$ cat src/rtl/axil_timer_if.sv
// AXI-Lite bus bundle for the machine timer slave.
// master drives requests; slave returns ready/response channels.
interface axil_timer_if #(
  parameter int ADDR_WIDTH = 16,
  parameter int DATA_WIDTH = 32
);
  logic [ADDR_WIDTH-1:0]   awaddr;
  logic                    awvalid;
  logic                    awready;
  logic [DATA_WIDTH-1:0]   wdata;
  logic [DATA_WIDTH/8-1:0] wstrb;
  logic                    wvalid;
  logic                    wready;
  logic [1:0]              bresp;
  logic                    bvalid;
  logic                    bready;
  logic [ADDR_WIDTH-1:0]   araddr;
  logic                    arvalid;
  logic                    arready;
  logic [DATA_WIDTH-1:0]   rdata;
  logic [1:0]              rresp;
  logic                    rvalid;
  logic                    rready;

  modport master (
    output awaddr, awvalid, wdata, wstrb, wvalid, bready, araddr, arvalid, rready,
    input  awready, wready, bresp, bvalid, arready, rdata, rresp, rvalid
  );

  modport slave (
    input  awaddr, awvalid, wdata, wstrb, wvalid, bready, araddr, arvalid, rready,
    output awready, wready, bresp, bvalid, arready, rdata, rresp, rvalid
  );
endinterface

$ cat src/rtl/axil_timer.sv
// AXI-Lite RISC-V style 64-bit machine timer (mtime/mtimecmp) with a
// prescaler and a registered level interrupt.
module axil_timer #(
  parameter int ADDR_WIDTH     = 16,
  parameter int DATA_WIDTH     = 32,
  parameter int PRESCALE_WIDTH = 16
) (
  input  logic       clk,
  input  logic       rst,
  axil_timer_if.slave s_axil,
  output logic       timer_irq
);

  localparam logic [2:0] REG_CTRL     = 3'd0;
  localparam logic [2:0] REG_PRESCALE = 3'd1;
  localparam logic [2:0] REG_MTIME_LO = 3'd2;
  localparam logic [2:0] REG_MTIME_HI = 3'd3;
  localparam logic [2:0] REG_CMP_LO   = 3'd4;
  localparam logic [2:0] REG_CMP_HI   = 3'd5;
  localparam logic [2:0] REG_STATUS   = 3'd6;
  localparam logic [2:0] REG_UNMAPPED = 3'd7;

  localparam logic [1:0] RESP_OKAY   = 2'b00;
  localparam logic [1:0] RESP_SLVERR = 2'b10;

  localparam logic [PRESCALE_WIDTH-1:0] CNT_ONE = PRESCALE_WIDTH'(1);

  logic                      en;
  logic                      ie;
  logic [PRESCALE_WIDTH-1:0] prescale;
  logic [PRESCALE_WIDTH-1:0] presc_cnt;
  logic [63:0]               mtime;
  logic [63:0]               mtimecmp;
  logic [31:0]               hi_shadow;
  logic                      bvalid;
  logic [1:0]                bresp;
  logic                      rvalid;
  logic [DATA_WIDTH-1:0]     rdata;
  logic [1:0]                rresp;
  logic                      irq;

  logic                      en_next;
  logic                      ie_next;
  logic [PRESCALE_WIDTH-1:0] prescale_next;
  logic [PRESCALE_WIDTH-1:0] cnt_next;
  logic [63:0]               mtime_next;
  logic [63:0]               cmp_next;
  logic [DATA_WIDTH-1:0]     rd_word;
  logic [1:0]                rd_resp;

  logic       wr_fire;
  logic       rd_fire;
  logic [2:0] wr_idx;
  logic [2:0] rd_idx;
  logic       tick;
  logic       cmp_hit;
  logic [63:0] mtime_ticked;
  logic        unused_addr_bits;

  function automatic logic [31:0] merge_bytes(input logic [31:0] old_val,
                                              input logic [31:0] new_val,
                                              input logic [3:0]  strb);
    logic [31:0] merged;
    for (int i = 0; i < 4; i++) begin
      merged[i*8 +: 8] = strb[i] ? new_val[i*8 +: 8] : old_val[i*8 +: 8];
    end
    return merged;
  endfunction

  // Ready outputs are gated by rst so they drop the moment reset asserts.
  assign wr_fire = s_axil.awvalid & s_axil.wvalid & ~bvalid & ~rst;
  assign rd_fire = s_axil.arvalid & ~rvalid & ~rst;

  assign s_axil.awready = wr_fire;
  assign s_axil.wready  = wr_fire;
  assign s_axil.arready = ~rvalid & ~rst;
  assign s_axil.bvalid  = bvalid;
  assign s_axil.bresp   = bresp;
  assign s_axil.rvalid  = rvalid;
  assign s_axil.rdata   = rdata;
  assign s_axil.rresp   = rresp;
  assign timer_irq      = irq;

  assign wr_idx = s_axil.awaddr[4:2];
  assign rd_idx = s_axil.araddr[4:2];

  assign unused_addr_bits = ^{s_axil.awaddr[ADDR_WIDTH-1:5], s_axil.awaddr[1:0],
                              s_axil.araddr[ADDR_WIDTH-1:5], s_axil.araddr[1:0]};

  assign tick         = en & (presc_cnt == prescale);
  assign mtime_ticked = mtime + {63'd0, tick};
  assign cmp_hit      = (mtime >= mtimecmp);

  // Software writes override only the strobed bytes of the already-ticked value.
  always_comb begin
    en_next       = en;
    ie_next       = ie;
    prescale_next = prescale;
    mtime_next    = mtime_ticked;
    cmp_next      = mtimecmp;
    if (en) begin
      cnt_next = tick ? '0 : presc_cnt + CNT_ONE;
    end else begin
      cnt_next = presc_cnt;
    end

    if (wr_fire) begin
      case (wr_idx)
        REG_CTRL: begin
          if (s_axil.wstrb[0]) begin
            en_next = s_axil.wdata[0];
            ie_next = s_axil.wdata[1];
          end
          cnt_next = '0;
        end
        REG_PRESCALE: begin
          for (int b = 0; b < PRESCALE_WIDTH; b++) begin
            if (s_axil.wstrb[b/8]) begin
              prescale_next[b] = s_axil.wdata[b];
            end
          end
          cnt_next = '0;
        end
        REG_MTIME_LO: mtime_next[31:0]  = merge_bytes(mtime_ticked[31:0],  s_axil.wdata, s_axil.wstrb);
        REG_MTIME_HI: mtime_next[63:32] = merge_bytes(mtime_ticked[63:32], s_axil.wdata, s_axil.wstrb);
        REG_CMP_LO:   cmp_next[31:0]    = merge_bytes(mtimecmp[31:0],      s_axil.wdata, s_axil.wstrb);
        REG_CMP_HI:   cmp_next[63:32]   = merge_bytes(mtimecmp[63:32],     s_axil.wdata, s_axil.wstrb);
        default: ;
      endcase
    end
  end

  // Read mux samples pre-write state; MTIME_HI returns the shadow captured by the last LO read.
  always_comb begin
    rd_word = '0;
    rd_resp = RESP_OKAY;
    case (rd_idx)
      REG_CTRL:     rd_word = {30'd0, ie, en};
      REG_PRESCALE: rd_word = 32'(prescale);
      REG_MTIME_LO: rd_word = mtime[31:0];
      REG_MTIME_HI: rd_word = hi_shadow;
      REG_CMP_LO:   rd_word = mtimecmp[31:0];
      REG_CMP_HI:   rd_word = mtimecmp[63:32];
      REG_STATUS:   rd_word = {31'd0, cmp_hit};
      REG_UNMAPPED: rd_resp = RESP_SLVERR;
      default: ;
    endcase
  end

  always_ff @(posedge clk or posedge rst) begin
    if (rst) begin
      en        <= 1'b0;
      ie        <= 1'b0;
      prescale  <= '0;
      presc_cnt <= '0;
      mtime     <= 64'd0;
      mtimecmp  <= 64'hFFFF_FFFF_FFFF_FFFF;
      irq       <= 1'b0;
    end else begin
      en        <= en_next;
      ie        <= ie_next;
      prescale  <= prescale_next;
      presc_cnt <= cnt_next;
      mtime     <= mtime_next;
      mtimecmp  <= cmp_next;
      irq       <= ie & cmp_hit;
    end
  end

  always_ff @(posedge clk or posedge rst) begin
    if (rst) begin
      bvalid <= 1'b0;
      bresp  <= RESP_OKAY;
    end else if (wr_fire) begin
      bvalid <= 1'b1;
      bresp  <= (wr_idx == REG_UNMAPPED) ? RESP_SLVERR : RESP_OKAY;
    end else if (bvalid && s_axil.bready) begin
      bvalid <= 1'b0;
    end
  end

  // rdata/rresp only load on an AR handshake so they stay stable while rvalid waits.
  always_ff @(posedge clk or posedge rst) begin
    if (rst) begin
      rvalid    <= 1'b0;
      rdata     <= '0;
      rresp     <= RESP_OKAY;
      hi_shadow <= 32'd0;
    end else if (rd_fire) begin
      rvalid <= 1'b1;
      rdata  <= rd_word;
      rresp  <= rd_resp;
      if (rd_idx == REG_MTIME_LO) begin
        hi_shadow <= mtime[63:32];
      end
    end else if (rvalid && s_axil.rready) begin
      rvalid <= 1'b0;
    end
  end

endmodule

$ cat src/flat_wrapper.sv
// flat-port wrapper written by rule: the top's interface ports become plain ports
module axil_timer_flat 
#(
  parameter int ADDR_WIDTH     = 16,
  parameter int DATA_WIDTH     = 32,
  parameter int PRESCALE_WIDTH = 16
)
  (clk, rst, timer_irq, s_axil_awaddr, s_axil_awvalid, s_axil_wdata, s_axil_wstrb, s_axil_wvalid, s_axil_bready, s_axil_araddr, s_axil_arvalid, s_axil_rready, s_axil_awready, s_axil_wready, s_axil_bresp, s_axil_bvalid, s_axil_arready, s_axil_rdata, s_axil_rresp, s_axil_rvalid);
  axil_timer_if #(.ADDR_WIDTH(ADDR_WIDTH), .DATA_WIDTH(DATA_WIDTH)) s_axil_i ();
  input  logic clk;
  input  logic rst;
  output logic timer_irq;
  input wire logic [$bits(s_axil_i.awaddr)-1:0] s_axil_awaddr;
  input wire logic [$bits(s_axil_i.awvalid)-1:0] s_axil_awvalid;
  input wire logic [$bits(s_axil_i.wdata)-1:0] s_axil_wdata;
  input wire logic [$bits(s_axil_i.wstrb)-1:0] s_axil_wstrb;
  input wire logic [$bits(s_axil_i.wvalid)-1:0] s_axil_wvalid;
  input wire logic [$bits(s_axil_i.bready)-1:0] s_axil_bready;
  input wire logic [$bits(s_axil_i.araddr)-1:0] s_axil_araddr;
  input wire logic [$bits(s_axil_i.arvalid)-1:0] s_axil_arvalid;
  input wire logic [$bits(s_axil_i.rready)-1:0] s_axil_rready;
  output wire logic [$bits(s_axil_i.awready)-1:0] s_axil_awready;
  output wire logic [$bits(s_axil_i.wready)-1:0] s_axil_wready;
  output wire logic [$bits(s_axil_i.bresp)-1:0] s_axil_bresp;
  output wire logic [$bits(s_axil_i.bvalid)-1:0] s_axil_bvalid;
  output wire logic [$bits(s_axil_i.arready)-1:0] s_axil_arready;
  output wire logic [$bits(s_axil_i.rdata)-1:0] s_axil_rdata;
  output wire logic [$bits(s_axil_i.rresp)-1:0] s_axil_rresp;
  output wire logic [$bits(s_axil_i.rvalid)-1:0] s_axil_rvalid;
  assign s_axil_i.awaddr = s_axil_awaddr;
  assign s_axil_i.awvalid = s_axil_awvalid;
  assign s_axil_i.wdata = s_axil_wdata;
  assign s_axil_i.wstrb = s_axil_wstrb;
  assign s_axil_i.wvalid = s_axil_wvalid;
  assign s_axil_i.bready = s_axil_bready;
  assign s_axil_i.araddr = s_axil_araddr;
  assign s_axil_i.arvalid = s_axil_arvalid;
  assign s_axil_i.rready = s_axil_rready;
  assign s_axil_awready = s_axil_i.awready;
  assign s_axil_wready = s_axil_i.wready;
  assign s_axil_bresp = s_axil_i.bresp;
  assign s_axil_bvalid = s_axil_i.bvalid;
  assign s_axil_arready = s_axil_i.arready;
  assign s_axil_rdata = s_axil_i.rdata;
  assign s_axil_rresp = s_axil_i.rresp;
  assign s_axil_rvalid = s_axil_i.rvalid;
  axil_timer #(.ADDR_WIDTH(ADDR_WIDTH), .DATA_WIDTH(DATA_WIDTH), .PRESCALE_WIDTH(PRESCALE_WIDTH)) u_core (.clk(clk), .rst(rst), .s_axil(s_axil_i), .timer_irq(timer_irq));
endmodule
$ cat config.mk
export PLATFORM = asap7
export DESIGN_NAME = axil_timer_flat
export DESIGN_NICKNAME = d
export VERILOG_FILES = /design/src/rtl/axil_timer_if.sv /design/src/rtl/axil_timer.sv /design/src/flat_wrapper.sv
export SDC_FILE = /design/constraint.sdc
export NUM_CORES = 1
export LEC_CHECK = 0
export BUFFER_PORTS_ARGS = -buffer_cell BUFx3_ASAP7_75t_R
export CAP_MARGIN = 20
export CORE_ASPECT_RATIO = 1.75
export CORE_MARGIN = 1.5
export CORE_UTILIZATION = 60
export CORNER = BC
export CTS_CLUSTER_SIZE = 30
export DETAILED_ROUTE_END_ITERATION = 7
export GPL_TIMING_DRIVEN = 0
export PLACE_DENSITY = 0.85
export RECOVER_POWER = 100
export SYNTH_ARGS = -nofsm -noshare
export SYNTH_HDL_FRONTEND = slang
export SYNTH_SLANG_ARGS = --single-unit
$ cat constraint.sdc
# times in ps, capacitances in fF
create_clock -name clk -period 1250 [get_ports clk]
set_input_delay 62.5 -clock clk [delete_from_list [all_inputs] [get_ports clk]]
set_output_delay 62.5 -clock clk [all_outputs]
set_load 2 [all_outputs]
### Yosys cells after proc, flatten, opt, wreduce, memory -nomap -nowiden

Index checks and enable logic that the tools add are counted.

* logic and storage cells: 90
* register bits after elaboration: 233
* output and inout port bits: 42

* equality and inequality tests: 14
* multiplexer cells: 22
* $lt $le $gt $ge: 1
* bitwise operators: 11
* reduce and logical (&&, ||, !) cells: 19
* add/subtract/negate cells: 2

Operators by type and width (number)
* $pmux W32 S7: 1
* $add A64 B1 Y64: 1
* $ge A64 B64 Y1: 1
* $mux W16: 4
* $mux W32: 2
* $mux W64: 1
* $mux W8: 8
* $reduce_and A3 Y1: 11
* $eq A3 B3 Y1 const B: 7
* $add A16 B1 Y16 const B: 1
* $eq A16 B16 Y1: 1
* $eq A3 B2 Y1 const B: 4
* $and A1 B1 Y1: 8
* $eq A3 B1 Y1 const B: 2
* $logic_not A3 Y1: 2
* $mux W1: 4
* $mux W2: 2
* $reduce_bool A2 Y1: 2
* $not A1 Y1: 3
* $logic_and A1 B1 Y1: 2
* $reduce_and A2 Y1: 1
* $reduce_or A2 Y1: 1

### Depth between registers and ports, before layout

Gate-level depths: netlist of the first run.

* depth after elaboration: 6
* mapped depth: 10

### Least setup slack after synthesis of the first run

Ideal clock, no wire load.

* path kind: input to register
* from: input port rst
* to: register u_core.prescale[9]
* buffers on the path: 3
* stages on the path: 10
* arrival time: 866.8 ps
* setup slack: 368.6 ps
* required time: 1235.3 ps
* cell sequence: INVx1 -> AND4x1 -> BUFx2 -> AND2x2 -> INVx1 -> OR4x1 -> BUFx2 -> BUFx2 -> NAND2x1 -> OA21x2

* word-level cells in the longest chain between the ends: 3

RTL lines
* start: declaration: RTL line flat_wrapper.sv:11 `input logic rst;`
* $not A1 Y1: RTL line axil_timer.sv:71 `assign wr_fire = s_axil.awvalid & s_axil.wvalid & ~bvalid & ~rst;`
* $and A1 B1 Y1: RTL line axil_timer.sv:71
* $reduce_and A3 Y1 (no line)
* end signal: assignment: RTL line axil_timer.sv:162 `prescale <= prescale_next;`
* end: declaration: RTL line axil_timer.sv:30 `logic [PRESCALE_WIDTH-1:0] prescale;`

No other way between the ends.
A chain may end at the register's enable or synchronous reset.

### Worst setup path after layout of the first run

* from: input port rst
* to: output port s_axil_wready

* word-level cells in the longest chain between the ends: 2

RTL lines
* $not A1 Y1: RTL line axil_timer.sv:71
* $and A1 B1 Y1: RTL line axil_timer.sv:71
* end: declaration: RTL line flat_wrapper.sv:23 `output wire logic [$bits(s_axil_i.wready)-1:0] s_axil_wready;`

No other way between the ends.

==> results of run 1 <==
-- state kept, by name, summed over array words and instances (netlist names) --
name,count
u_core.mtime,64
u_core.mtimecmp,64
u_core.hi_shadow,32
u_core.s_axil.rdata,32
u_core.presc_cnt,16
u_core.prescale,16
u_core.en,1
u_core.ie,1
u_core.s_axil.bresp,1
u_core.s_axil.bvalid,1
u_core.s_axil.rresp,1
u_core.s_axil.rvalid,1
u_core.timer_irq,1
-- cell families (layout without fill, tap and decap cells) --
| kind of cell | count (synthesis) | count (layout) | synth area share, % |
|---|---|---|---|
| and+or+nand+nor | 446 | 446 | 20.2 |
| AOI/OAI and AO/OA | 431 | 431 | 25.3 |
| DFF | 231 | 231 | 43.0 |
| buffers and inverters | 214 | 325 | 5.84 |
| xor gates and xnor gates | 66 | 66 | 5.20 |
| adders and majority gates | 7 | 7 | 0.451 |
| other | 2 | 233 | 0.0429 |
-- power by group through the flow --
stage	sequential, W	combinational (W)	clock, W
floorplan	0.000353	0.000197	0
global placement	0.000366	0.000233	0
detailed placement	0.000360	0.000238	0
CTS	0.000355	0.000239	0.000197
global route	0.000358	0.000244	0.000204
finish	0.000356	0.000236	0.000199
-- metal layers --
layer | global-route usage [%] | vias up
M1 | - | 5400
M2 | 26.8 | 8683
M3 | 32.5 | 1477
M4 | 2.45 | 250
M5 | 5.43 | 8
M6 | 0 | 4
M7 | 0.155 | -
-- worst max path at each step --
stage | from | endpoint | slack (ps)
3_5_place_dp | rst | u_core.mtimecmp[9] | 840
3_3_place_gp | rst | u_core.mtimecmp[9] | 166
4_1_cts | rst | s_axil_wready | 868
6_report | rst | s_axil_wready | 658
5_1_grt | rst | s_axil_wready | 647
2_1_floorplan | rst | u_core.prescale[9] | 369
-- cells in the final DEF, fill, tap and decap left out, drive strengths merged, types with 8 or more instances in the layout --
| cell | synthesis | layout |
|---|---|---|
| AND2 | 51 | 51 |
| AND3 | 53 | 53 |
| AND4 | 11 | 11 |
| AO21 | 83 | 83 |
| AO22 | 15 | 15 |
| AO221 | 10 | 10 |
| AO32 | 17 | 17 |
| AOI21 | 21 | 21 |
| AOI211 | 9 | 9 |
| BUF | 79 | 186 |
| DFFASRHQN | 231 | 231 |
| INV | 135 | 139 |
| NAND2 | 151 | 151 |
| NOR2 | 36 | 36 |
| OA21 | 141 | 141 |
| OA211 | 23 | 23 |
| OA22 | 37 | 37 |
| OA222 | 33 | 33 |
| OAI21 | 18 | 18 |
| OAI22 | 8 | 8 |
| OR2 | 27 | 27 |
| OR3 | 45 | 45 |
| OR4 | 44 | 44 |
| OR5 | 17 | 17 |
| TIEHI | 1 | 231 |
| XNOR2 | 53 | 53 |
| XOR2 | 13 | 13 |
-- metrics by stage --
stage,power (W),area (um^2),setup slack [ps]
after global placement,0.000598,227,166
final,0.000792,231,658
after floorplan,0.000550,214,369
after global routing,0.000807,231,647
after CTS,0.000791,233,868
after detailed placement,0.000598,228,840
-- worst max-delay path, delay by kind of cell --
family,cells,cell delay (ps)
buffers and inverters,8,345
and+or+nand+nor,1,42
-- cell type report --
class	instances	share of cell area, %
Clock buffer	17	1.90
Buffer	79	2.59
Sequential cell	231	37.9
Tap cell	178	2.25
Multi-Input combinational cell	950	45.1
Clock inverter	4	0.151
Timing Repair Buffer	90	3.12
Inverter	135	2.56
Tie cell	233	4.41
==> results.md, run 1 <==
Outcome:
- The run finished with clean final reports.

Clock tree:
- Clock-pin slew was measured on the worst setup and hold paths at 15 ps.
- The maximum level of the CTS H-tree is 1.
- In this run, post-CTS repair resized a total of 0 instances.
- The clock passes through at most 3 buffers.
- The quantity of hold-fixing buffers added after cts is 0.
- TritonCTS built the clock tree.
- The clock reaches the later pin of the worst-skew pair after 64 ps.
- CTS saw 231 sinks.
- The number of buffers added by the clock tree synthesis step is 13.
- The number of setup buffers added after CTS is 0.
- Clock tree synthesis selected as its root buffer the cell BUFx8_ASAP7_75t_R.

Hold path:
- The hold path endpoint is u_core.s_axil.bvalid.
- The worst min-delay path category is input pin to flip-flop.
- The number of cells traversed by the worst hold path is 2.
- The worst hold path begins at s_axil_bready.

Timing:
- Setup violations remaining at the end of the flow were counted as 0.
- For the pin with the worst max-slew slack, the measured transition is 238 ps.
- The maximum clock rate is 1690 MHz.
- The headroom to the max-slew limit is 25.6%.
- The final max-slew violation count is 0.
- The total negative setup slack is 0 ps.
- Setup repair after global routing left no endpoint under its margin.
- Hold timing on the final database bottoms out at a slack of 2.97 ps.
- The final setup skew is 6.87 ps.
- The hold violation count in the final report is 0.
- The minimum clock period is 592 ps.
- The final clock period utilization by the worst path is 47.4%.

Logic synthesis:
- In the synthesized netlist, the number of instances is 1397.
- Summing the sequential cell areas from Yosys gives 43.0% of the chip area.
- For this run, the number of Yosys warnings is 1.
- The cell area that synthesis handed to floorplanning was 204 um^2.
- The most frequent cell after synthesis is DFFASRHQNx1_ASAP7_75t_R.
- The commonest register cell after synthesis is DFFASRHQNx1_ASAP7_75t_R.
- The per-instance average area after synthesis is 0.146 um^2.
- The commonest cells after synthesis are DFFASRHQNx1_ASAP7_75t_R, NAND2x1_ASAP7_75t_R, OA21x2_ASAP7_75t_R.
- The area share of the largest cell type after synthesis is 43.0%.
- By area the synthesized netlist is led by DFFASRHQNx1_ASAP7_75t_R, OA21x2_ASAP7_75t_R, NAND2x1_ASAP7_75t_R, XNOR2x2_ASAP7_75t_R, AO21x1_ASAP7_75t_R.
- The count of cell types in the netlist is 42.
- The number of synthesized register bits is 231.
- DFFASRHQNx1_ASAP7_75t_R takes more of the synthesized area than any other cell.
- Counting flops with an async set or reset pin after synthesis yields a share of 100%.

Drt:
- Detailed routing placed a total of 655 um of wire on M4.
- The M3 wire length is 3.08 mm.
- The DRC violation total after the first TritonRoute iteration is 494.
- Signal routing reaches up to M7.
- Dividing the detail-routed via count by the number of cells gives 8.25.
- The final route contains 15800 vias.
- The wire length on M2 is 1.43 mm.
- The total iterations of the first detailed-routing run is 4.
- In the routed design, unresolved DRC markers number 0.
- The average wire per standard cell is 2.88 um.
- The number of nets with antenna violations after routing is 0.
- The total wirelength of the detailed-routed design is 5.53 mm.

Critical path:
- The beginning of the worst register-to-register path is u_core.mtime[14].
- The cell repeated most along the worst path is BUFx2_ASAP7_75t_R.
- Traced cell by cell, the critical path runs through BUFx2 -> INVx1 -> BUFx2 -> BUFx2 -> AND4x1 -> BUFx2 -> BUFx2 -> BUFx2 -> BUFx2.
- The startpoint-to-endpoint class of the critical path is input pin to output port.
- The largest stage delay on the critical path is 85 ps.
- The worst endpoint data arrival time is 530 ps.
- Of all nets on the critical path, the largest fanout is 48.
- The slowest stage of the critical path belongs to the cell INVx1_ASAP7_75t_R.
- The endpoint identified for the worst register-to-register timing path is u_core.mtime[60].
- The critical path startpoint category is an input pin.
- The endpoint class of the critical path is an output port.
- For the worst setup path, the data required time is 1188 ps.
- The number of cells on the worst reg-to-reg path is 9.
- The setup slack of the most critical reg-to-reg path is 913 ps.

Layout:
- Of the cells placed in the final design, the portion with a size suffix greater than 1 is 33.7%.
- The storage element area is 87.6 um^2.
- The utilization after layout is 69.3%.
- The area growth from synthesis to layout is 13.4%.
- The combined area of the multi-input logic cells is 104 um^2.
- The final net count is 1808.
- Excluding fillers, the count of instances in the completed layout stands at 1917.
- The repair_antennas step left the layout with diodes totalling 0.
- Counting the fill cells in the layout gives 1765.

GRT:
- The total grt overflow is 0.
- The first-pass GRT wire length is 8.08 mm.
- For this run, the total global-route usage over all layers was measured as 13.9%.
- Entering global routing, the biggest net connects 56 pins.
- The via count of the first global-routing pass came to 14000.

Die:
- The core outline area is 333 um^2.
- The number of placed I/O pins is 117.
- In this run the core area contains 89 standard-cell rows.
- The width of the chip is 16.9 um.
- The effective utilization at floorplan is 61.1%.
- The die is 27.4 um tall.
- The die outline area is 464 um^2.

Power and ir drop:
- The switching share of power is 33.3%.
- The net switching component of the power is 0.000264 W.
- Dividing total power by cell area gives a power density of 3430 nW/um^2.
- The worst-case vdd ir drop is 1.23 mV.
- The analysis attributes to cell leakage a power of 123 nW.
- The logic gate share of total power is 29.8%.
- The sequential group share of total power is 45.0%.
- The internal power of the cells totals 0.000528 W.
- The fraction of power consumed by the clock network is 25.1%.

Placement:
- The HPWL after detailed placement is 4.30 mm.
- The count of port buffers added during placement is 86.
- At the end of routability-driven placement, the weighted congestion stood at 0.664.
- Counting tap cells, the placed design contains a total of 1896 instances.

Run:
- The number of maximum-capacitance constraint violations is 0.
No activity file was read; power rests on OpenSTA's default activity.
==> run 2, diff against run 1 <==
--- a/config.mk
+++ b/config.mk
@@ -9,12 +9,12 @@
 export CAP_MARGIN = 20
 export CORE_ASPECT_RATIO = 1.75
 export CORE_MARGIN = 1.5
-export CORE_UTILIZATION = 60
+export CORE_UTILIZATION = 55
 export CORNER = BC
 export CTS_CLUSTER_SIZE = 30
 export DETAILED_ROUTE_END_ITERATION = 7
 export GPL_TIMING_DRIVEN = 0
-export PLACE_DENSITY = 0.85
+export PLACE_DENSITY = 0.83
 export RECOVER_POWER = 100
 export SYNTH_ARGS = -nofsm -noshare
 export SYNTH_HDL_FRONTEND = slang
==> constraint.sdc (replaced) <==
# times in ps, capacitances in fF
create_clock -name clk -period 540 [get_ports clk]
set_input_delay 27 -clock clk [delete_from_list [all_inputs] [get_ports clk]]
set_output_delay 27 -clock clk [all_outputs]
set_load 2 [all_outputs]
==> results.md, run 2 (synthesized netlist as in run 1, its figures left out) <==
Power and ir drop:
- The static leakage power is 128 nW.
- Combinational logic burns 30.3% of the power.
- The clock network is responsible for 25.3% of the overall power.
- Internal power comes to 0.00125 W.
- The net switching component of the power is 0.000612 W.
- IR analysis of the VDD net gives a maximum drop of 3.61 mV.
- The power per unit of standard cell area is 7800 nW/um^2.
- Sequential cells account for 44.3% of the total power.
- The switching share of power is 33.0%.

Clock tree:
- CTS built an H-tree with a depth of 1.
- TritonCTS built the clock tree.
- After clock tree synthesis, the clock-pin slew on the worst setup and hold paths is 17 ps.
- The longest clock path from root to sink contains 3 buffers.
- The number of clock buffers added by TritonCTS is 13.
- The clock tree root driver cell is BUFx8_ASAP7_75t_R.
- The clock latency on the worst-skew pair is 66 ps.
- Gates resized during post-CTS repair numbered 0.
- The clock sink count is 231.

Placement:
- The estimated wirelength of the detail-placed design is 4.36 mm.
- The cell area after placement is 228 um^2.
- The count of port buffers added during placement is 86.
- The placement-stage worst setup slack is 202 ps.
- The congestion estimate from routability-driven global placement came to 0.652.

Die:
- The number of placed I/O pins is 117.
- The floorplan die height is 28.5 um.
- From left edge to right edge, the die measures 17.6 um.
- The effective utilization at floorplan is 55.9%.
- The total area inside the core boundary comes to 365 um^2.
- In this run the core area contains 93 standard-cell rows.
- The die covers 500 um^2.

Drt:
- The residual DRC count is 0.
- The total via count in the routed design is 16200.
- The first detailed-routing pass took 4 iterations.
- The number of nets with antenna violations after routing is 0.
- Dividing the detail-routed wire length by the instance count gives 2.85 um.
- In the routed layout, each cell is associated on average with a via count of 8.03.
- In this run, the number of DRC markers left after iteration 0 of detailed routing was 444.
- The total wirelength of the detailed-routed design is 5.75 mm.

Timing:
- The measured slew at the worst slew-check pin is 333 ps.
- Subtracting the final worst setup slack from the clock period gives 396 ps.
- In the post-route analysis, the smallest setup slack over all paths is 144 ps.
- Setup repair after global routing left no endpoint under its margin.
- The final setup skew is 7.32 ps.
- The final max-slew violation count is 42.
- On the final layout, the worst hold slack is 0.828 ps.
- The final clock period utilization by the worst path is 73.3%.
- The hold violation count in the final report is 0.
- The headroom to the max-slew limit is -4.01%.
- Setup violations remaining at the end of the flow were counted as 0.
- The maximum clock rate is 2530 MHz.

Hold path:
- The number of cells traversed by the worst hold path is 4.
- The launch instance of the worst min-delay path is s_axil_wdata[26].
- The worst hold path terminates at u_core.mtime[26].
- The path class of the tightest hold or removal check is input pin to flip-flop.

Outcome:
- The run finished, with violations left.
- The final reports fail on max-slew violations.

Layout:
- The final net count is 1900.
- The area added between synthesis and finish is 16.9%.
- The finished layout cell area is 238 um^2.
- The largest registers in the layout are u_core.mtime x64, u_core.mtimecmp x64.
- The top cell types in the final layout, fill and taps aside, are DFFASRHQNx1_ASAP7_75t_R, TIEHIx1_ASAP7_75t_R, BUFx2_ASAP7_75t_R.
- The antenna diode count is 0.
- In the final layout, the share of cells above drive strength 1 is 37.1%.

Critical path:
- The endpoint class of the critical path is a flip-flop.
- The destination of the worst register-to-register timing path is u_core.mtime[40].
- The depth of the worst register-to-register path is 10.
- Data on the critical path arrives at its endpoint at 445 ps.
- The beginning of the worst register-to-register path is u_core.mtime[14].
- The critical path startpoint category is an input pin.
- The biggest fanout along the worst timing path is 55.
- The setup slack of the most critical reg-to-reg path is 207 ps.
- At the worst endpoint, the required time is 589 ps.
- The critical path is of the input pin to flip-flop type.

GRT:
- The via count of the first global-routing pass is 14800.
- The first-pass GRT wire length is 8.44 mm.
- The overall global routing resource usage is 13.6%.
- Entering global routing, the biggest net connects 78 pins.
- The total overflow left after global routing is 0.

Run:
- Across the run, the number of max-cap violations was 0.
==> run 2: cell types whose count changed in the layout (fill, tap and decap cells not counted) <==
cell	before	now
BUFx8_ASAP7_75t_R	5	6
INVx1_ASAP7_75t_R	135	134
INVx8_ASAP7_75t_R	0	1
INVx3_ASAP7_75t_R	2	0
BUFx2_ASAP7_75t_R	121	215
==> run 2: critical path: stages <==
cell and delay (ps):
BUFx2_ASAP7_75t_R 11, BUFx2_ASAP7_75t_R 12, BUFx2_ASAP7_75t_R 12, BUFx2_ASAP7_75t_R 16
INVx5_ASAP7_75t_R 13, BUFx2_ASAP7_75t_R 78, AND4x1_ASAP7_75t_R 44, BUFx2_ASAP7_75t_R 24
AND2x2_ASAP7_75t_R 22, BUFx2_ASAP7_75t_R 25, NAND2x1_ASAP7_75t_R 26, BUFx2_ASAP7_75t_R 35
NAND2x1_ASAP7_75t_R 12, OA21x2_ASAP7_75t_R 17
==> run 2: layout make-up <==
cell class | instances | area, um^2
tie cells | 233 | 10.2
fillers | 1906 | 127
well taps | 186 | 5.42
plain buffers | 79 | 5.99
flip-flops and latches | 231 | 87.6
multi-input cells | 950 | 104
clock buffers | 20 | 4.71
clock inverters | 2 | 0.248
repair buffers | 182 | 13.9
inverters | 135 | 5.96
==> run 2: layer usage <==
| metal | up-vias | track usage [%] | wire length, um |
|---|---|---|---|
| M7 | - | 0.417 | 19 |
| M6 | 4 | 0.0126 | 1 |
| M5 | 6 | 5.73 | 384 |
| M4 | 251 | 2.53 | 637 |
| M3 | 1421 | 31.9 | 3190 |
| M2 | 8934 | 25.3 | 1510 |
| M1 | 5586 | - | - |
==> run 2: worst max-delay path by stage <==
stage / startpoint / endpoint / depth (start not counted)
2_1_floorplan: rst / u_core.prescale[9] / 10
3_3_place_gp: rst / u_core.prescale[9] / 11
3_5_place_dp: rst / u_core.mtimecmp[9] / 11
4_1_cts: u_core.mtime[14] / u_core.mtime[60] / 9
5_1_grt: rst / u_core.prescale[8] / 15
6_report: rst / u_core.mtimecmp[8] / 14
==> run 2: power by group through the flow <==
stage | Combinational (W) | Sequential (W) | Clock [W]
finish | 0.000564 | 0.000824 | 0.000471
global route | 0.000584 | 0.000827 | 0.000487
CTS | 0.000570 | 0.000820 | 0.000469
detailed placement | 0.000552 | 0.000831 | 0
global placement | 0.000541 | 0.000837 | 0
floorplan | 0.000455 | 0.000811 | 0
==> run 2: metrics by stage <==
step / instances / total power (W) / utilization, % / setup TNS, ps
after floorplan: 1628 / 0.00127 / - / 0
after global placement: 1900 / 0.00138 / 62.2 / -13611
after detailed placement: 1903 / 0.00138 / 62.5 / 0
after CTS: 2018 / 0.00186 / 65.7 / 0
after global routing: 2018 / 0.00190 / 65.3 / 0
final: 2018 / 0.00186 / 65.3 / 0
==> run 2: repair_timing <==
action	in CTS	in global routing
hold buffers	93	0
setup buffers	0	0
endpoints found under the hold margin	191	0
==> run 3, diff against run 2 <==
--- a/config.mk
+++ b/config.mk
@@ -5,16 +5,17 @@
 export SDC_FILE = /design/constraint.sdc
 export NUM_CORES = 1
 export LEC_CHECK = 0
+export ABC_AREA = 1
 export BUFFER_PORTS_ARGS = -buffer_cell BUFx3_ASAP7_75t_R
 export CAP_MARGIN = 20
 export CORE_ASPECT_RATIO = 1.75
 export CORE_MARGIN = 1.5
-export CORE_UTILIZATION = 55
+export CORE_UTILIZATION = 60
 export CORNER = BC
 export CTS_CLUSTER_SIZE = 30
 export DETAILED_ROUTE_END_ITERATION = 7
 export GPL_TIMING_DRIVEN = 0
-export PLACE_DENSITY = 0.83
+export PLACE_DENSITY = 0.85
 export RECOVER_POWER = 100
 export SYNTH_ARGS = -nofsm -noshare
 export SYNTH_HDL_FRONTEND = slang
==> constraint.sdc (replaced) <==
# times in ps, capacitances in fF
create_clock -name clk -period 400 [get_ports clk]
set_input_delay 20 -clock clk [delete_from_list [all_inputs] [get_ports clk]]
set_output_delay 20 -clock clk [all_outputs]
set_load 2 [all_outputs]
==> results.md, run 3 <==
Hold path:
- The hold path endpoint is u_core.en.
- The number of cells traversed by the worst hold path is 4.
- The worst min-delay path category is input pin to flip-flop.
- The worst hold path begins at s_axil_wstrb[0].

Clock tree:
- The number of buffers added by the clock tree synthesis step is 13.
- Clock latency on the worst-skew pair, taken at its later pin, is 64 ps.
- The clock sink count is 231.
- The clock tree root driver cell is BUFx8_ASAP7_75t_R.
- In this run the number of H-tree levels came out at 1.
- The post-cts gate resize count is 0.
- Clock-pin slew was measured on the worst setup and hold paths at 15 ps.
- The maximum buffer depth of the clock tree is 3.
- TritonCTS built the clock tree.

GRT:
- Global routing used 2.46% of the available M4 tracks.
- The layer with the highest usage is M3.
- Global routing consumed, on the M2 layer, 26.2% of the routing resources.
- The total grt overflow is 0.
- The via count of the first global-routing pass is 15800.
- For this run, global-route usage on M3 was measured as 33.4%.
- The first global-routing pass estimated 8.69 mm of wire.
- In the global route stage, overall resource usage came out at 14.1%.
- The pin count of the biggest net entering global routing is 73.

Drt:
- Detailed routing placed a total of 657 um of wire on M4.
- In this run the remaining antenna-violating nets after routing total 0.
- Summed over all nets, wire length on M3 after detailed routing comes to 3.23 mm.
- The DRC violation total after the first TritonRoute iteration is 452.
- The average wire per standard cell is 2.50 um.
- The routed layout has 16800 vias.
- For this run, the detailed router's first-pass iteration total came to 4.
- Summed over all layers, the routed wires come to 5.78 mm.
- The wire length on M2 is 1.52 mm.
- After detailed routing, the number of remaining DRC violations is 0.
- The via-per-instance ratio is 7.28.

Critical path:
- The worst register-to-register path begins at u_core.prescale[12].
- The worst path required time is 447 ps.
- The worst endpoint data arrival time is 374 ps.
- The depth of the worst register-to-register path is 12.
- In this run the worst path has a maximum fanout of 10.
- The startpoint-to-endpoint class of the critical path is flip-flop to flip-flop.
- The destination of the worst register-to-register timing path is u_core.mtime[45].
- STA classifies the critical path startpoint as a flip-flop.
- The endpoint class of the critical path is a flip-flop.
- The setup slack of the most critical reg-to-reg path is 73 ps.

Run:
- Across the run, the number of max-cap violations was 0.

Layout:
- The largest registers in the layout are u_core.mtime x64, u_core.mtimecmp x64.
- The combined area of the multi-input logic cells is 112 um^2.
- At the end of the flow, the number of nets in the layout was 2193.
- The antenna diode count is 0.
- Across the whole layout, storage elements account for 87.6 um^2.
- Measured on the finished design, the core utilization comes to 71.6%.
- The library cell used most frequently in the layout, excluding fill and tap cells, is BUFx2_ASAP7_75t_R.
- Counting the fill cells in the layout gives 1836.
- In the final layout, the share of cells above drive strength 1 is 26.4%.
- From synthesis to final layout, the design area changed by 17.4%.
- In the layout the commonest cells are BUFx2_ASAP7_75t_R, INVx1_ASAP7_75t_R, NOR2x1_ASAP7_75t_R.

Die:
- In this run the count of I/O pins placed on the die edge is 117.
- The effective utilization at floorplan is 61.0%.
- The core outline area is 357 um^2.
- The width of the chip is 17.4 um.
- The floorplan die height is 28.2 um.
- The floorplan step defined a die boundary enclosing 490 um^2.
- Row generation in the floorplan step produced 92 rows.

Timing:
- The tightest hold path in the finished design has a slack of 6.85 ps.
- The final setup skew is 7.64 ps.
- The measured slew at the worst slew-check pin is 356 ps.
- The worst path needs 327 ps of the cycle, external delays included.
- The hold violation count in the final report is 0.
- In this run the tightest slew margin relative to its limit is -11.3%.
- Of the available clock period, the critical path in the final layout requires 81.7%.
- Setup violations remaining at the end of the flow were counted as 0.
- The final max-slew violation count is 40.
- Based on the critical path, the design can be clocked at up to 3060 MHz.
- Setup repair after global routing left no endpoint under its margin.

Placement:
- The final RePlAce weighted congestion is 0.612.
- Input and output buffers added on the ports amount to 88.
- The estimated wirelength of the detail-placed design is 4.44 mm.

Logic synthesis:
- The commonest register cell after synthesis is DFFASRHQNx1_ASAP7_75t_R.
- INVx1_ASAP7_75t_R is the most common cell in the netlist.
- The cell taking the most area after synthesis is DFFASRHQNx1_ASAP7_75t_R.
- In the synthesized netlist, the number of instances is 1622.
- In the post-synthesis netlist, the biggest area contributors are DFFASRHQNx1_ASAP7_75t_R, NOR2x1_ASAP7_75t_R, AO21x1_ASAP7_75t_R, INVx1_ASAP7_75t_R, NAND2x1_ASAP7_75t_R.
- The count of cell types in the netlist is 42.
- The area share of the largest cell type after synthesis is 40.2%.
- The share of async-settable or async-resettable flops after synthesis is 100%.
- Counting instances in the post-synthesis netlist gives the leading cell types as INVx1_ASAP7_75t_R, NOR2x1_ASAP7_75t_R, DFFASRHQNx1_ASAP7_75t_R.
- The area of the mapped netlist is 218 um^2.
- Summing the sequential cell areas from Yosys gives 40.2% of the chip area.
- The count of synthesis-stage warnings from yosys is 1.
- The number of synthesized register bits is 231.
- The per-instance average area after synthesis is 0.134 um^2.

Outcome:
- The run finished, with violations left.
- The checks that failed: max-slew violations.

Power and ir drop:
- The power per unit of standard cell area is 11300 nW/um^2.
- The worst-case vdd ir drop is 5.01 mV.
- The fraction of power consumed by the clock network is 21.5%.
- In this run the static leakage power is 134 nW.
- The sequential group share of total power is 42.2%.
- Internal power comes to 0.00187 W.
- Of the total power, the share spent switching nets is 35.5%.
- Summed over all nets, the switching power comes to 0.00103 W.
- Combinational cells account for 36.3% of the total power.
run 3: cell count changes in the layout (fill, tap and decap cells not counted), sizes merged, moves of 33 or more:
cell / before / now
NOR2: 36 / 236
INV: 137 / 257
AO21: 83 / 198
OA21: 141 / 38
BUF: 281 / 337
OR3: 45 / 2
NAND2: 151 / 114
OA222: 33 / 0
XOR2: 13 / 46
run 3: cells by family after synthesis:
kind of cell	Yosys count	synth area share [%]
adder cells (fa/ha/maj)	17	1.03
XOR/XNOR	87	6.51
buffers and inverters	323	7.52
AND/OR/NAND/NOR	566	25.3
AO/OA/AOI/OAI	396	19.4
other	2	0.0402
flip-flops	231	40.2
run 3: critical path: stages, from the launching register on:
cell and delay (ps):
DFFASRHQNx1_ASAP7_75t_R 62, XNOR2x1_ASAP7_75t_R 24, NAND2x1_ASAP7_75t_R 13, NOR2x1_ASAP7_75t_R 10
NAND2x1_ASAP7_75t_R 14, NOR2x2_ASAP7_75t_R 11, NAND3x1_ASAP7_75t_R 24, BUFx2_ASAP7_75t_R 41
NOR3x1_ASAP7_75t_R 40, NAND3x2_ASAP7_75t_R 26, AND2x2_ASAP7_75t_R 18, OAI21x1_ASAP7_75t_R 10
NAND2x2_ASAP7_75t_R 9
run 3: layer usage:
layer / part of all wire [%] / vias up
M7: 0.14 / -
M3: 56 / 1385
M1: - / 6030
M4: 11 / 221
M6: 0 / 2
M2: 26 / 9161
M5: 6.3 / 2
run 3: power by group through the flow:
stage / sequential [W] / clock, W / combinational, W
floorplan: 0.00121 / 0 / 0.000846
global placement: 0.00123 / 0 / 0.000990
detailed placement: 0.00123 / 0 / 0.00101
CTS: 0.00122 / 0.000620 / 0.00106
global route: 0.00123 / 0.000644 / 0.00109
finish: 0.00122 / 0.000623 / 0.00105
run 3: repair_timing:
action,in CTS,in global routing
setup buffers,0,0
endpoints found under the hold margin,208,1
hold buffers,158,1
run 3: final cells by class:
| type | count | area share (%) |
|---|---|---|
| Buffer | 68 | 1.94 |
| Clock buffer | 19 | 1.81 |
| Clock inverter | 2 | 0.0571 |
| Inverter | 255 | 4.40 |
| Multi-Input combinational cell | 1066 | 44.0 |
| Sequential cell | 231 | 34.3 |
| Tap cell | 184 | 2.10 |
| Tie cell | 233 | 3.99 |
| Timing Repair Buffer | 250 | 7.40 |
run 3: worst max path at each step:
stage	startpoint	endpoint	slack (ps)
floorplan	rst	u_core.mtime[32]	42
global placement	rst	u_core.mtime[57]	-36
detailed placement	rst	u_core.mtime[57]	107
CTS	u_core.presc_cnt[14]	u_core.mtime[22]	112
global route	u_core.presc_cnt[14]	u_core.mtime[45]	68
finish	u_core.prescale[12]	u_core.mtime[45]	73
run 3: through the flow:
stage | setup TNS [ps] | setup WS (ps) | power [W] | cell area, um^2 | std cells
after floorplan | 0 | 42.4 | 0.00205 | 228 | 1853
after global placement | -2116 | -36.2 | 0.00222 | 241 | 2125
after detailed placement | 0 | 107 | 0.00224 | 242 | 2128
after CTS | 0 | 112 | 0.00290 | 258 | 2307
after global routing | 0 | 68.1 | 0.00296 | 255 | 2308
final | 0 | 73.3 | 0.00289 | 255 | 2308
